**src/rtl/dmem_responder.sv**
```systemverilog
// Fixed-latency data-memory responder: accepts one load/store at a time over
// valid/ready and returns a single-cycle response after LATENCY cycles.
module dmem_responder #(
    parameter int DEPTH_WORDS = 64,
    parameter int LATENCY     = 2
) (
    input  logic        clk,
    input  logic        reset,
    input  logic        req_valid,
    input  logic        req_write,
    input  logic [31:0] req_addr,
    input  logic [31:0] req_wdata,
    output logic        req_ready,
    output logic        resp_valid,
    output logic [31:0] resp_rdata,
    output logic        resp_err,
    output logic        busy
);
    localparam int         AW       = $clog2(DEPTH_WORDS);
    localparam logic [3:0] CNT_INIT = (LATENCY > 1) ? 4'(LATENCY - 2) : 4'd0;

    typedef enum logic [1:0] {IDLE, WAIT, RESP} state_t;

    state_t      state_q, state_d;
    logic [3:0]  cnt_q, cnt_d;
    logic        wr_q;
    logic [31:0] addr_q, wdata_q;
    logic [31:0] rdata_q;
    logic        err_q;
    logic [31:0] mem_q [DEPTH_WORDS];

    logic        accept, enter_resp;
    logic        c_write, c_err;
    logic [31:0] c_addr, c_wdata;
    logic [AW-1:0] c_idx;

    assign req_ready  = (state_q != WAIT);
    assign busy       = (state_q == WAIT);
    assign resp_valid = (state_q == RESP);
    assign resp_rdata = rdata_q;
    assign resp_err   = err_q;
    assign accept     = req_valid && req_ready;

    always_comb begin
        state_d = state_q;
        cnt_d   = cnt_q;
        unique case (state_q)
            IDLE, RESP: begin
                if (accept) begin
                    state_d = (LATENCY == 1) ? RESP : WAIT;
                    cnt_d   = CNT_INIT;
                end else begin
                    state_d = IDLE;
                end
            end
            WAIT: begin
                if (cnt_q == 4'd0) state_d = RESP;
                else               cnt_d   = cnt_q - 4'd1;
            end
            default: state_d = IDLE;
        endcase
    end

    assign enter_resp = (state_d == RESP) && !reset;

    // With LATENCY=1 the commit happens on the accept edge itself, so the
    // request has to come straight from the inputs rather than the capture regs.
    assign c_write = (LATENCY == 1) ? req_write : wr_q;
    assign c_addr  = (LATENCY == 1) ? req_addr  : addr_q;
    assign c_wdata = (LATENCY == 1) ? req_wdata : wdata_q;
    assign c_idx   = c_addr[AW+1:2];
    assign c_err   = (c_addr[1:0] != 2'b00) || (c_addr[31:AW+2] != '0);

    always_ff @(posedge clk) begin
        if (reset) begin
            state_q <= IDLE;
            cnt_q   <= 4'd0;
            wr_q    <= 1'b0;
            addr_q  <= 32'd0;
            wdata_q <= 32'd0;
            rdata_q <= 32'd0;
            err_q   <= 1'b0;
        end else begin
            state_q <= state_d;
            cnt_q   <= cnt_d;
            if (accept) begin
                wr_q    <= req_write;
                addr_q  <= req_addr;
                wdata_q <= req_wdata;
            end
            if (enter_resp) begin
                err_q   <= c_err;
                rdata_q <= (c_write || c_err) ? 32'd0 : mem_q[c_idx];
            end else begin
                err_q   <= 1'b0;
                rdata_q <= 32'd0;
            end
        end
    end

    // Array is deliberately left out of reset; committed stores survive it.
    always_ff @(posedge clk) begin
        if (enter_resp && c_write && !c_err)
            mem_q[c_idx] <= c_wdata;
    end
endmodule

```
**config.mk**
```make
export PLATFORM = asap7
export DESIGN_NAME = dmem_responder
export DESIGN_NICKNAME = d
export VERILOG_FILES = /design/src/rtl/dmem_responder.sv
export SDC_FILE = /design/constraint.sdc
export NUM_CORES = 2
export LEC_CHECK = 0
export ABC_AREA = 1
export ABC_CLOCK_PERIOD_IN_PS = 270
export BUFFER_PORTS_ARGS = -buffer_cell BUFx3_ASAP7_75t_R
export CORE_MARGIN = 1
export CORE_UTILIZATION = 40
export CORNER = BC
export DETAILED_ROUTE_END_ITERATION = 6
export GPL_ROUTABILITY_DRIVEN = 1
export PLACE_DENSITY = 0.64
export SETUP_SLACK_MARGIN = 2.0
export SYNTH_ARGS = -nofsm -noshare
export SYNTH_HDL_FRONTEND = slang
export SYNTH_SLANG_ARGS = --single-unit
export TNS_END_PERCENT = 1
```
**constraint.sdc**
```tcl
# times in ps, capacitances in fF
create_clock -name clk -period 270 [get_ports clk]
set_input_delay 27 -clock clk [delete_from_list [all_inputs] [get_ports clk]]
set_output_delay 27 -clock clk [all_outputs]
set_load 3 [all_outputs]
```
==> summary.txt <==
STA
  – Final Max Slew Viols: 0
  – Peak Freq: 3080 MHz
  – Measured slew at the worst slew-check pin: 235 ps
  – RSZ-0062 raised after global routing: yes
  – Min Tclk post-route: 324 ps
  – Min Hold Slack: 30.1 ps
  – # setup viols final: 1804
  – Final hold vios: 0
  – Setup WS post-layout: -54.2 ps
  – Clk_skew: 19.3 ps
  – Crit share post-route: 120%
  – Rel. slew slack: 26.7%

Final layout
  – Nets: 16800
  – Area growth syn-to-layout: 11.0%
  – Share of cells above drive strength 1: 17.9%
  – Register area: 628 sq um
  – Filler Cells Inserted: 23900
  – Most frequent cells in the layout: 3574 x NAND2x1, 2816 x OAI21x1, 2454 x NAND3x1, 2151 x DFFHQNx1, 2100 x INVx1
  – Commonest non-fill, non-tap cell in the layout: NAND2x1
  – N_diodes: 0
  – Post-layout instance area: 2220 sq um
  – Footprint of the multi-input gates: 1160 sq um

Clock tree
  – Skew-Pair Late Insertion Delay: 113 ps
  – Bufs on Longest Clock Path: 4
  – H-tree depth: 3
  – Clock transition at the registers of the reported paths: 17 ps
  – CTS tree: built
  – Clock root cell: BUFx16f
  – TritonCTS Buffers: 122
  – Clk sink count: 2152

Worst hold path
  – Hold WC Path Type: primary input to flop

Yosys
  – Post-Syn Area: 2000 sq um
  – Post-synthesis sequential area ratio: 31.4%
  – Yosys reg bits: 2152
  – Synthesized instance count: 15800
  – Post-Syn Nets: 15900
  – Mean Syn Cell Area: 0.126 sq um
  – Ys Warns: 1
  – Count of cell types in the netlist: 28

Critical path
  – Crit path launch type: flop
  – Worst setup EP type: flop
  – CP Max Fanout: 52
  – Critical path data required time: 356 ps
  – Setup CP Type: flop to flop
  – Arrival @ worst endpoint: 410 ps
  – R2R setup slack: -54 ps

Global routing
  – Number of global-route vias before repair: 122000
  – Total GRT Usage: 11.4%
  – Grt total ovfl: 0
  – Global-route wire length before repair: 75.5 mm
  – Pin count of the biggest net entering global routing: 54

Detailed routing
  – Post-Route WL: 51.6 mm
  – Vias/cell: 7.85
  – Detailed Routing Iterations Pass 1: 6
  – Post-route ant nets: 0
  – DR WL/cell: 2.93 microns
  – Via count: 138000
  – First DRT Iteration DRCs: 1976
  – Number of remaining DRC errors: 0

Power and ir drop
  – Pwr dens: 13200 nW/um^2
  – Reg power frac: 41.4%
  – Int Pwr: 20900 uW
  – Power share of the combinational group: 17.8%
  – Worst vdd ir: 12700 uV
  – Static leakage: 1.57 uW
  – Switching power: 8310 uW
  – Total Power: 29200 uW
  – Clock share of power: 40.8%
  – Switching portion of total power: 28.4%

Place
  – Post-DP HPWL: 35.3 mm
  – Dpl cell area: 2090 sq um
  – GP Congestion: 0.581
  – Port bufs: 103

Floorplan
  – # IOs: 104
  – Row count: 261
  – Die Wd: 72.6 microns
  – Initial Utilization: 40.1%
  – Die Span Y: 72.6 microns
  – Core area: 4970 sq um
  – Die Area: 5280 sq um

Run status
  – Status: finished, violations left
  – Failing checks: setup timing

Run
  – Max-cap violations: 0
[critical path: stages, from the launching register on]
cell and delay (ps):
DFFHQNx1 41, BUFx6f 18, NAND2x2 24, BUFx6f 26
AO21x1 42, OAI21x1 13, OAI21x1 11, NAND2x1 14
NOR2x1 14, AOI21x1 14
[flip-flops by register name, indices dropped and copies added, names as in the netlist]
register	flops
c_write	1
mem_q	2048
resp_err	1
c_wdata	32
cnt_q	4
resp_rdata	32
addr_q	32
state_q	2
[cell usage after synthesis (all sizes together)]
master	count	area, sq um
OAI22	132	19.2
INV	2146	93.9
AND4	6	0.612
DFFHQN	2152	628
AOI211	1	0.175
AO21	223	19.5
OA21	1	0.102
BUF	1483	120
NOR2	312	27.4
NAND2	3594	315
OR2	1	0.0875
NAND3	2461	395
OA211	66	7.70
AOI21	32	3.73
AND2	394	34.5
AND3	14	1.22
NOR3	10	1.87
OAI21	2816	328
[metrics by stage]
| stage | TNS, ps | util [%] | cells | setup WS (ps) |
|---|---|---|---|---|
| after floorplan | 0 | - | 15800 | 27.0 |
| after global placement | -832 | 41.9 | 16800 | -7.49 |
| after detailed placement | -679 | 41.9 | 16800 | -9.67 |
| after CTS | -2416 | 44.4 | 17600 | -11.5 |
| after global routing | -31243 | 44.5 | 17600 | -55.3 |
| final | -22897 | 44.5 | 17600 | -54.2 |
[power groups by stage]
stage          Combinational [uW]  Sequential (uW)  Clock (uW)
2_1_floorplan                3880            12500           0
3_3_place_gp                 4920            12500           0
3_5_place_dp                 4920            12500           0
4_1_cts                      5160            12100       12000
5_1_grt                      5370            12100       12300
6_report                     5200            12100       11900
[repair_timing]
action | CTS | global route
endpoints found under the hold margin | 86 | 0
gates cloned | 9 | 6
setup buffers | 31 | 20
setup endpoints to repair | 1340 | 1979
pin swaps | 60 | 70
hold buffers | 539 | 0
resized for setup | 172 | 87
[metal layers]
| layer | track usage [%] | up-vias | wire (microns) |
|---|---|---|---|
| M1 | - | 51700 | - |
| M2 | 28.4 | 79000 | 20400 |
| M3 | 24.0 | 6940 | 25800 |
| M4 | 1.48 | 552 | 4480 |
| M5 | 1.26 | 6 | 855 |
| M6 | 0.00347 | 2 | 2 |
| M7 | 0.00726 | - | 4 |
[area by class of cell]
type / count / share of cell area [%]
clock buffer: 198 / 2.94
timing repair buffer: 2229 / 11.0
clock inverter: 24 / 0.154
sequential: 2152 / 28.3
tap: 785 / 1.03
inverter: 2146 / 4.28
multi-input combinational: 10100 / 52.3
[cells by family (layout without fill, tap and decap cells)]
| group | Yosys count | after routing | synth area share [%] |
|---|---|---|---|
| buf+inv | 3629 | 4597 | 10.7 |
| flops | 2152 | 2152 | 31.4 |
| compound gates | 3271 | 3271 | 19.0 |
| simple gates | 6792 | 6793 | 38.9 |
[final timing paths]
check                              end               startpoint  depth (start not counted)
max          resp_rdata[12]$_SDFF_PP0_   addr_q[4]$_SDFFE_PP0P_                          9
min            c_wdata[8]$_SDFFE_PP0P_             req_wdata[8]                         10
max reg2reg  resp_rdata[12]$_SDFF_PP0_   addr_q[4]$_SDFFE_PP0P_                          9
min reg2reg    mem_q[50][25]$_DFFE_PP_  mem_q[50][25]$_DFFE_PP_                          3
Note: power is estimated with default switching activity, not from simulation.
